<file path="config.mk">
export PLATFORM = asap7
export DESIGN_NAME = store_merge
export DESIGN_NICKNAME = d
export VERILOG_FILES = /design/src/rtl/store_merge.sv
export SDC_FILE = /design/constraint.sdc
export NUM_CORES = 1
export LEC_CHECK = 0
export BUFFER_PORTS_ARGS = -buffer_cell BUFx2_ASAP7_75t_R
export CAP_MARGIN = 20
export CORE_MARGIN = 1.5
export CORE_UTILIZATION = 50
export CORNER = TC
export DETAILED_ROUTE_END_ITERATION = 8
export PLACE_DENSITY = 0.83
export SYNTH_ARGS = -nofsm -noshare
export SYNTH_HDL_FRONTEND = slang
export SYNTH_SLANG_ARGS = --single-unit
</file>
<file path="constraint.sdc">
# times in ps, capacitances in fF
create_clock -name clk -period 550 [get_ports clk]
set_clock_uncertainty 15 [all_clocks]
set_input_delay 0 -clock clk [delete_from_list [all_inputs] [get_ports clk]]
set_output_delay 0 -clock clk [all_outputs]
set_load 1 [all_outputs]
</file>
<file path="src/rtl/store_merge.sv">
// Sub-word store unit: byte and halfword stores become a read-modify-write of
// the containing word; aligned word stores go straight to a write.
module store_merge #(
   parameter int unsigned ENDIAN = 0
) (
   input  logic        clk,
   input  logic        rst,
   input  logic        req_valid,
   output logic        req_ready,
   input  logic [31:0] req_addr,
   input  logic [31:0] req_data,
   input  logic [1:0]  req_size,
   output logic [31:0] mem_addr,
   output logic        mem_rd,
   output logic        mem_wr,
   output logic [31:0] mem_wdata,
   input  logic [31:0] mem_rdata,
   input  logic        mem_ack,
   output logic        done,
   output logic        err
);

   typedef enum logic [1:0] {
      ST_IDLE,
      ST_READ,
      ST_WRITE
   } state_e;

   state_e      state_q, state_d;
   logic [31:0] addr_q, addr_d;
   logic [15:0] data_q, data_d;
   logic        half_q, half_d;
   logic [31:0] wdata_q, wdata_d;
   logic        done_q, done_d;
   logic        err_q, err_d;

   logic        req_bad;
   logic [1:0]  lane;
   logic [31:0] lane_mask;
   logic [31:0] lane_data;
   logic [31:0] merged;

   assign req_bad = (req_size == 2'b11)
                 || ((req_size == 2'b01) && req_addr[0])
                 || ((req_size == 2'b10) && (req_addr[1:0] != 2'b00));

   // Big-endian flips the byte lane order within the word.
   always_comb begin
      lane      = (ENDIAN != 0) ? ~addr_q[1:0] : addr_q[1:0];
      lane_mask = 32'h0000_00FF << {lane, 3'b000};
      lane_data = {4{data_q[7:0]}};
      if (half_q) begin
         lane_mask = (addr_q[1] ^ (ENDIAN != 0)) ? 32'hFFFF_0000 : 32'h0000_FFFF;
         lane_data = {2{data_q}};
      end
      merged = (mem_rdata & ~lane_mask) | (lane_data & lane_mask);
   end

   // NOTE: every variable gets a default first so no path leaves one unassigned (no latch).
   always_comb begin
      state_d = state_q;
      addr_d  = addr_q;
      data_d  = data_q;
      half_d  = half_q;
      wdata_d = wdata_q;
      done_d  = 1'b0;
      err_d   = 1'b0;
      unique case (state_q)
         ST_IDLE: begin
            if (req_valid) begin
               if (req_bad) begin
                  err_d = 1'b1;
               end else if (req_size == 2'b10) begin
                  addr_d  = req_addr;
                  wdata_d = req_data;
                  state_d = ST_WRITE;
               end else begin
                  addr_d  = req_addr;
                  data_d  = req_data[15:0];
                  half_d  = req_size[0];
                  state_d = ST_READ;
               end
            end
         end
         ST_READ: begin
            if (mem_ack) begin
               wdata_d = merged;
               state_d = ST_WRITE;
            end
         end
         ST_WRITE: begin
            if (mem_ack) begin
               done_d  = 1'b1;
               state_d = ST_IDLE;
            end
         end
         default: state_d = ST_IDLE;
      endcase
   end

   // NOTE: state registers use non-blocking assignments so all flops update together.
   always_ff @(posedge clk or posedge rst) begin
      if (rst) begin
         state_q <= ST_IDLE;
         addr_q  <= '0;
         data_q  <= '0;
         half_q  <= 1'b0;
         wdata_q <= '0;
         done_q  <= 1'b0;
         err_q   <= 1'b0;
      end else begin
         state_q <= state_d;
         addr_q  <= addr_d;
         data_q  <= data_d;
         half_q  <= half_d;
         wdata_q <= wdata_d;
         done_q  <= done_d;
         err_q   <= err_d;
      end
   end

   assign req_ready = (state_q == ST_IDLE);
   assign mem_rd    = (state_q == ST_READ);
   assign mem_wr    = (state_q == ST_WRITE);
   assign mem_addr  = {addr_q[31:2], 2'b00};
   assign mem_wdata = wdata_q;
   assign done      = done_q;
   assign err       = err_q;

endmodule
</file>
==> results of run 1 <==
worst reg2reg max path: stages, from the launching register on:
cell         delay [ps]
DFFASRHQNx1         113
BUFx3                59
NAND2x1              71
BUFx3                59
AO221x1              45
BUFx2                21
AO31x2               20
BUFx2                18
cell usage in the layout, fill, tap and decap left out, types with 2 or more instances in the layout:
cell type / n
AND2x2: 13
AND3x1: 16
AND4x1: 2
AO211x2: 8
AO21x1: 21
AO221x1: 14
AO31x2: 14
AO32x1: 16
AOI211x1: 2
BUFx2: 488
BUFx3: 5
BUFx4: 9
DFFASRHQNx1: 85
INVx1: 86
INVx3: 3
INVx4: 2
NAND2x1: 29
NOR2x1: 16
OA211x2: 10
OA21x2: 80
OA31x2: 2
OR2x2: 31
OR3x1: 12
TIEHIx1: 85
TIELOx1: 2
path summary, 6_finish.rpt:
| path | slack, ps | start | endpoint | depth (start not counted) |
|---|---|---|---|---|
| max | 115 | state_q[1]$_DFFE_PP0P_ | mem_wdata[0]$_DFFE_PP0P_ | 7 |
| min | 3 | mem_rdata[24] | mem_wdata[24]$_DFFE_PP0P_ | 5 |
| max reg2reg | 115 | state_q[1]$_DFFE_PP0P_ | mem_wdata[0]$_DFFE_PP0P_ | 7 |
| min reg2reg | 57 | addr_q[28]$_DFFE_PP0P_ | addr_q[28]$_DFFE_PP0P_ | 2 |
| max in group asynchronous | 426 | rst | mem_wdata[1]$_DFFE_PP0P_ | 7 |
| min in group asynchronous | 7 | rst | addr_q[24]$_DFFE_PP0P_ | 7 |
synth_stat cells, drive strengths merged:
master     count  area share, %
INV           87            5.2
AND5           1           0.16
AO221         14            2.8
OA31           2           0.59
OR3           12            1.4
AOI211         2           0.48
OR5            1           0.18
NAND3          1           0.22
AND2          14            1.7
NAND2         30            3.6
OAI21          1           0.16
AO31          14            4.4
AO21          21            2.5
NOR2          16            1.9
OR2           31            3.7
AND4           2           0.28
AOI21          1           0.16
OA21          80             11
AO32          16            2.5
OA211         10            1.6
DFFASRHQN     85             44
TIELO          1          0.059
BUF           65            6.7
AO211          8            2.5
AO22           1           0.18
TIEHI          1          0.059
AND3          16            1.9
layer usage:
layer | vias up | track usage, %
M2 | 3871 | 23.1
M3 | 699 | 24.3
M1 | 2715 | -
M4 | 139 | 2.98
M5 | 0 | 4.51
M6 | 0 | 0
M7 | - | 0
state kept, by name, indices dropped and copies added, names as in the netlist:
name       count
state_q        2
done           1
err            1
addr_q        32
data_q        16
half_q         1
mem_wdata     32
power by group through the flow:
stage	clock network [mW]	logic, mW	registers (mW)
final	0.109	0.497	0.320
after CTS	0.109	0.431	0.318
after detailed placement	0	0.394	0.323
after floorplan	0	0.316	0.312
after global routing	0.115	0.517	0.323
after global placement	0	0.387	0.322
kinds of logic (layout without fill, tap and decap cells):
logic type             count (synthesis)  after routing  synth area share, %
AO/OA/AOI/OAI                        170            170                 29.1
buffers and inverters                152            596                 11.9
flip-flops                            85             85                 43.8
other                                  2             87                0.119
AND/OR/NAND/NOR                      124            124                 15.1
cell type report:
cell class	instances	area share (%)
Clock buffer	11	1.03
Clock inverter	5	0.375
Inverter	87	3.40
Multi-Input combinational cell	294	28.8
Sequential cell	85	28.5
Tap cell	88	2.27
Tie cell	87	3.37
Timing Repair Buffer	493	32.2
what timing repair did:
| action | 4_1_cts | 5_1_grt |
|---|---|---|
| gates resized for setup | 0 | 0 |
| hold buffers | 169 | 150 |
| endpoints found under the hold margin | 124 | 55 |
| endpoints found under the setup margin | 0 | 0 |
==> flow_metrics.tcl, run 1 <==
set metrics [dict create \
    clock_latency_ps 66 \
    cts_sinks 85 \
    instances_no_fill 1150 \
    tritoncts "built" \
    final_util_pct 78.6 \
    path_buf_inv 4 \
    clock.fmax_mhz 2300 \
    dp.cells 815 \
    drt.antenna.violating_nets 0 \
    tns_ps 0 \
    initial_core_util_pct 51.2 \
    startpoint_type "flip-flop" \
    avgViaCountPerCell 6.46 \
    comb_power_share_pct 53.7 \
    overflow 0 \
    avgSynthCellArea_um2 0.138 \
    power_density_nw_per_um2 8210 \
    setup_ws_ps 115 \
    critPathCaptureType "flip-flop" \
    dr_wl_m4_um 312 \
    hpwl_um 1430 \
    rsz0062_at_grt "no" \
    critPathMaxStageDelay_ps 113 \
    grt_pass1_wl_um 3270 \
    min_period_ps 435 \
    maxSlewViolCount 0 \
    routed_wl_um 2460 \
    num_rows 44 \
    drc 0 \
    clock_power_share_pct 11.8 \
    grt_max_degree 47 \
    cp_data_required_time_ps 585 \
    die_area_um2 229 \
    fin_hold_ws_ps 3.49 \
    fillers 600 \
    drt_first_iter_violations 179 \
    fin_nets 1159 \
    drive_gt1_share_pct 63.2 \
    cts_buffer_depth 2 \
    clockRootBuffer "BUFx4" \
    switchingPower_mw 0.334 \
    cts_buffers 9 \
    max-slew-margin-rel_pct 31.1 \
    tightest_slew_ps 220 \
    setup_viol 0 \
    pwr-share-seq_pct 34.6 \
    vias 7424 \
    cts_setup_buffers 0 \
    synth-seq-cells 85 \
    leakagePower_nw 83.5 \
    vdd_ir_drop_max_mv 2.46 \
    finalCritPeriodShare_pct 79.0 \
    internal_power_mw 0.592 \
    placed_cell_area_um2 88.0 \
    multi_input_area_um2 32.5 \
    path_max_fanout 23 \
    clkTransAtPathRegs_ps 26 \
    cpMaxStageDelayCell "DFFASRHQNx1" \
    p_total_mw 0.927 \
    die_x_um 15.1 \
    syn_inst 533 \
    ys_seq_area_share_pct 43.8 \
    switching_share_pct 36.1 \
    wire_per_inst_um 2.14 \
    maxCapViolations 0 \
    yosysUniqueCellTypes 31 \
    regArea_um2 32.2 \
    syn_area_um2 73.5 \
    status "finished, final reports clean" \
    worst-setup-path-type "reg -> reg" \
    arrival_ps 470 \
    cp_top_family "buffers and inverters" \
    finalHoldViolations 0 \
    cts.htree.levels 3 \
    pin_count 171 \
    n_antenna_cell 0 \
    dr_wl_m3_um 1310 \
    dr.pass1.iters 4 \
    cp_cell_sequence "BUFx3, NAND2x1, BUFx3, AO221x1, BUFx2, AO31x2, BUFx2" \
    pre_cts_ws_ps 145 \
    highest_layer "M5" \
    die_h_um 15.1 \
    routedLengthm2_um 695 \
    grt_pass1_vias 6471 \
    fin_area_um2 113 \
    area_delta_synth_final_pct 53.5 \
    core_um2 144 \
    hold_path.class "in -> reg" \
    portBuffers 168 \
    gp_congestion 0.592 \
    yosys_warnings 1 \
    track_usage_pct 11.3 \
]
Note: power is estimated with default switching activity, not from simulation.
==> run 2: changes to the inputs <==
Clock period 550 ps to 420 ps, I/O delays scaled along.
==> flow_metrics.tcl, run 2 (synthesis gave the netlist of run 1 again) <==
set metrics [dict create \
    status "finished, final reports clean" \
    final_cell_mix "487 x BUFx2, 86 x INVx1, 85 x DFFASRHQNx1, 85 x TIEHIx1, 80 x OA21x2" \
    maxSlewViolCount 0 \
    cts.htree.levels 3 \
    holdPathEnd "addr_q[0]$_DFFE_PP0P_" \
    reg2reg_from "state_q[0]$_DFFE_PP0P_" \
    cp_cell_sequence "NAND2x1, OR5x2, NAND2x2, AO31x2, BUFx2" \
    arrival_ps 386 \
    drt_first_iter_violations 246 \
    avgViaCountPerCell 6.62 \
    pre_cts_ws_ps 99.4 \
    tightest_slew_ps 170 \
    vdd_ir_drop_max_mv 3.35 \
    finalCritPeriodShare_pct 83.9 \
    grt_pass1_wl_um 3230 \
    tns_ps 0 \
    placed_cell_area_um2 88.5 \
    tritoncts "built" \
    hold_path.class "in -> reg" \
    min_period_ps 352 \
    drive_gt1_share_pct 63.4 \
    wire_per_inst_um 2.08 \
    cts_buffer_depth 2 \
    whs_path_depth 5 \
    leakagePower_nw 84.4 \
    cp_data_required_time_ps 454 \
    worst-setup-path-type "reg -> reg" \
    final_util_pct 79.1 \
    max-slew-margin-rel_pct 47.0 \
    finalHoldViolations 0 \
    critPathMaxStageDelay_ps 87 \
    grt_max_degree 47 \
    rsz0062_at_grt "no" \
    gp_congestion 0.584 \
    p_total_mw 1.22 \
    pin_count 171 \
    drc 0 \
    path_max_fanout 16 \
    maxCapViolations 0 \
    setup_viol 0 \
    grt_pass1_vias 6369 \
    hp-start "req_addr[0]" \
    routed_wl_um 2400 \
    num_rows 44 \
    cts_setup_buffers 0 \
    drt.antenna.violating_nets 0 \
    clockRootBuffer "BUFx4" \
    die_x_um 15.1 \
    core_um2 144 \
    dr_wl_m3_um 1230 \
    reg2regPathDepth 5 \
    startpoint_type "flip-flop" \
    cts_buffers 9 \
    ff2ff_setup_slack_ps 68 \
    fin_area_um2 114 \
    power_density_nw_per_um2 10700 \
    hpwl_um 1410 \
    n_antenna_cell 0 \
    rr_endpoint "mem_wdata[21]$_DFFE_PP0P_" \
    cpMaxStageDelayCell "DFFASRHQNx1" \
    critPathCaptureType "flip-flop" \
    portBuffers 168 \
    setup_ws_ps 67.8 \
    vias 7644 \
    clock.fmax_mhz 2840 \
    clkTransAtPathRegs_ps 28 \
    dr.pass1.iters 5 \
    area_delta_synth_final_pct 54.6 \
    overflow 0 \
    track_usage_pct 11.0 \
    die_area_um2 229 \
    dr_wl_m4_um 303 \
    fin_nets 1164 \
    initial_core_util_pct 51.2 \
    cts_sinks 85 \
    routedLengthm2_um 715 \
    clock_latency_ps 65 \
    mostFrequentLayoutCell "BUFx2" \
    die_h_um 15.1 \
]
[run 2: worst max path at each step]
stage	cells after the start	slack, ps	startpoint	endpoint
floorplan	6	141	state_q[0]$_DFFE_PP0P_	mem_wdata[0]$_DFFE_PP0P_
global placement	4	108	state_q[0]$_DFFE_PP0P_	mem_wdata[16]$_DFFE_PP0P_
detailed placement	4	99	state_q[0]$_DFFE_PP0P_	mem_wdata[16]$_DFFE_PP0P_
CTS	5	80	state_q[0]$_DFFE_PP0P_	mem_wdata[17]$_DFFE_PP0P_
global route	5	61	state_q[0]$_DFFE_PP0P_	mem_wdata[21]$_DFFE_PP0P_
finish	5	68	state_q[0]$_DFFE_PP0P_	mem_wdata[21]$_DFFE_PP0P_
[run 2: per-layer routing]
metal,GRT usage [%],vias to the layer above,share of wire [%]
M1,-,2725,-
M2,24.0,4013,30
M3,23.2,770,51
M4,2.69,136,13
M5,3.63,0,6.0
M6,0,0,0
M7,0,-,0
[run 2: cell type report]
class                      count  area, um^2
sequential                    85        32.2
fill                         542        30.0
multi-input combinational    294        32.5
timing repair buffer         498        36.9
clock buffer                   9       0.919
tie                           87        3.81
clock inverter                 7       0.933
inverter                      87        3.83
tap                           88        2.57
[run 2: repair_timing]
item                                   in CTS  in global routing
endpoints found under the hold margin     124                 52
hold buffers                              168                151
gates resized for setup                     0                  0
[run 2: critical path, delay by kind of cell, from the launching register on]
family	cells	cell delay, ps
AOI/OAI and AO/OA	1	38
buffers and inverters	1	19
and+or+nand+nor	3	170
DFF	1	87
[run 2: power by group]
group	total [mW]	switching, mW	internal [mW]
logic	0.663	0.303	0.360
clock network	0.144	0.0947	0.0493
registers	0.412	0.0488	0.363
total	1.22	0.446	0.773
[run 2: through the flow]
step                instances  hold WS [ps]
floorplan                 618         -18.6
global placement          819          6.13
detailed placement        820          6.68
CTS                      1004         -46.1
global route             1155         0.141
finish                   1155          2.80
==> run 3: changes to the inputs <==
Settings changed: CORE_UTILIZATION 50 to 48.
Clock period 420 ps to 310 ps, I/O delays scaled along.
==> flow_metrics.tcl, run 3 (synthesis gave the netlist of run 1 again) <==
set metrics [dict create \
    status "finished, violations left" \
    violations "negative setup slack" \
    arrival_ps 342 \
    n_antenna_cell 0 \
    tightest_slew_ps 142 \
    vdd_ir_drop_max_mv 4.58 \
    fin_hold_ws_ps 2.29 \
    multi_input_area_um2 32.5 \
    overflow 0 \
    portBuffers 168 \
    setup_ws_ps -0.414 \
    initial_core_util_pct 49.2 \
    dp.cells 827 \
    ctsResizeCount 0 \
    placed_cell_area_um2 88.9 \
    drt.antenna.violating_nets 0 \
    die_area_um2 236 \
    gp_congestion 0.605 \
    grt_pass1_wl_um 3290 \
    num_rows 45 \
    avgViaCountPerCell 6.57 \
    die_x_um 15.4 \
    routedLengthm2_um 709 \
    die_h_um 15.4 \
    finalHoldViolations 0 \
    cts.htree.levels 3 \
    hpwl_um 1440 \
    hold_path.class "in -> async" \
    cts_buffer_depth 2 \
    wire_per_inst_um 2.14 \
    maxSlewViolCount 0 \
    path_max_fanout 30 \
    clockRootBuffer "BUFx4" \
    critPathMaxStageDelay_ps 70 \
    area_delta_synth_final_pct 54.5 \
    cpMaxStageDelayCell "DFFASRHQNx1" \
    cts_sinks 85 \
    crit_start "state_q[1]$_DFFE_PP0P_" \
    dr.pass1.iters 4 \
    cts_buffers 9 \
    clkTransAtPathRegs_ps 25 \
    regArea_um2 32.2 \
    final_util_pct 76.0 \
    core_um2 150 \
    setup_viol 1 \
    cp_cell_sequence "BUFx3, NAND3x1, AO21x1, BUFx6f, OR2x2, BUFx2, OA21x2" \
    clock_latency_ps 66 \
    drive_gt1_share_pct 63.2 \
    drt_first_iter_violations 210 \
    tns_ps -0.414 \
    fillers 575 \
    power_density_nw_per_um2 14700 \
    grt_max_degree 53 \
    final_cell_mix "474 x BUFx2, 86 x INVx1, 85 x DFFASRHQNx1, 85 x TIEHIx1, 80 x OA21x2" \
    dr_wl_m3_um 1280 \
    dr_wl_m4_um 332 \
    cp_top_family "buffers and inverters" \
    mostFrequentLayoutCell "BUFx2" \
    worst-setup-path-type "reg -> reg" \
    clock.fmax_mhz 3220 \
    leakagePower_nw 85.8 \
    p_total_mw 1.67 \
    instances_no_fill 1152 \
    max-slew-margin-rel_pct 55.7 \
    finalCritPeriodShare_pct 100 \
    fin_area_um2 114 \
    pre_cts_ws_ps 20.3 \
    startpoint_type "flip-flop" \
    maxCapViolations 0 \
    drc 0 \
    track_usage_pct 11.2 \
    vias 7567 \
    tritoncts "built" \
    critPathCaptureType "flip-flop" \
    routed_wl_um 2460 \
    pin_count 171 \
    grt_pass1_vias 6367 \
    cp_data_required_time_ps 341 \
    path_buf_inv 3 \
    min_period_ps 310 \
    fin_nets 1159 \
    reg2reg_from "state_q[1]$_DFFE_PP0P_" \
]
[run 3: cell type report]
class | instances | area share [%]
Inverter | 87 | 3.37
Sequential cell | 85 | 28.4
Tie cell | 87 | 3.35
Clock buffer | 15 | 1.81
Timing Repair Buffer | 493 | 32.1
Multi-Input combinational cell | 294 | 28.6
Tap cell | 90 | 2.31
Clock inverter | 1 | 0.0642
[run 3: tightest hold or removal path, cell delays in order]
cell and delay, ps:
BUFx2 15, BUFx2 17, BUFx2 17, BUFx2 19, INVx3 8, BUFx6f 37
[run 3: layer usage]
metal  GRT usage (%)  vias to the layer above  share of wire (%)
M1                 -                     2715                  -
M2              23.3                     3927                 29
M3              23.9                      800                 52
M4              3.07                      125                 13
M5              4.01                        0                5.5
M6                 0                        0                  0
M7                 0                        -                  0
[run 3: what timing repair did]
| item | 4_1_cts | 5_1_grt |
|---|---|---|
| setup endpoints to repair | 1 | 1 |
| hold buffers | 170 | 136 |
| setup buffers | 2 | 1 |
| hold endpoints to repair | 127 | 52 |
| pin swaps | 0 | 0 |
[run 3: path summary, 6_finish.rpt]
path	end	slack, ps	cells past startpoint
max	addr_q[10]$_DFFE_PP0P_	-0.4	7
min	mem_wdata[26]$_DFFE_PP0P_	2	6
max reg2reg	addr_q[10]$_DFFE_PP0P_	-0.4	7
min reg2reg	mem_wdata[9]$_DFFE_PP0P_	54	2
max in group asynchronous	addr_q[7]$_DFFE_PP0P_	221	6
min in group clk	mem_wdata[25]$_DFFE_PP0P_	4	5
[run 3: power by group]
group / internal (mW) / switching [mW] / leakage, nW / total [mW]
Sequential: 0.493 / 0.0711 / 15.4 / 0.564
Clock: 0.126 / 0.109 / 2.79 / 0.235
Combinational: 0.467 / 0.402 / 67.7 / 0.869
Total: 1.09 / 0.582 / 85.8 / 1.67
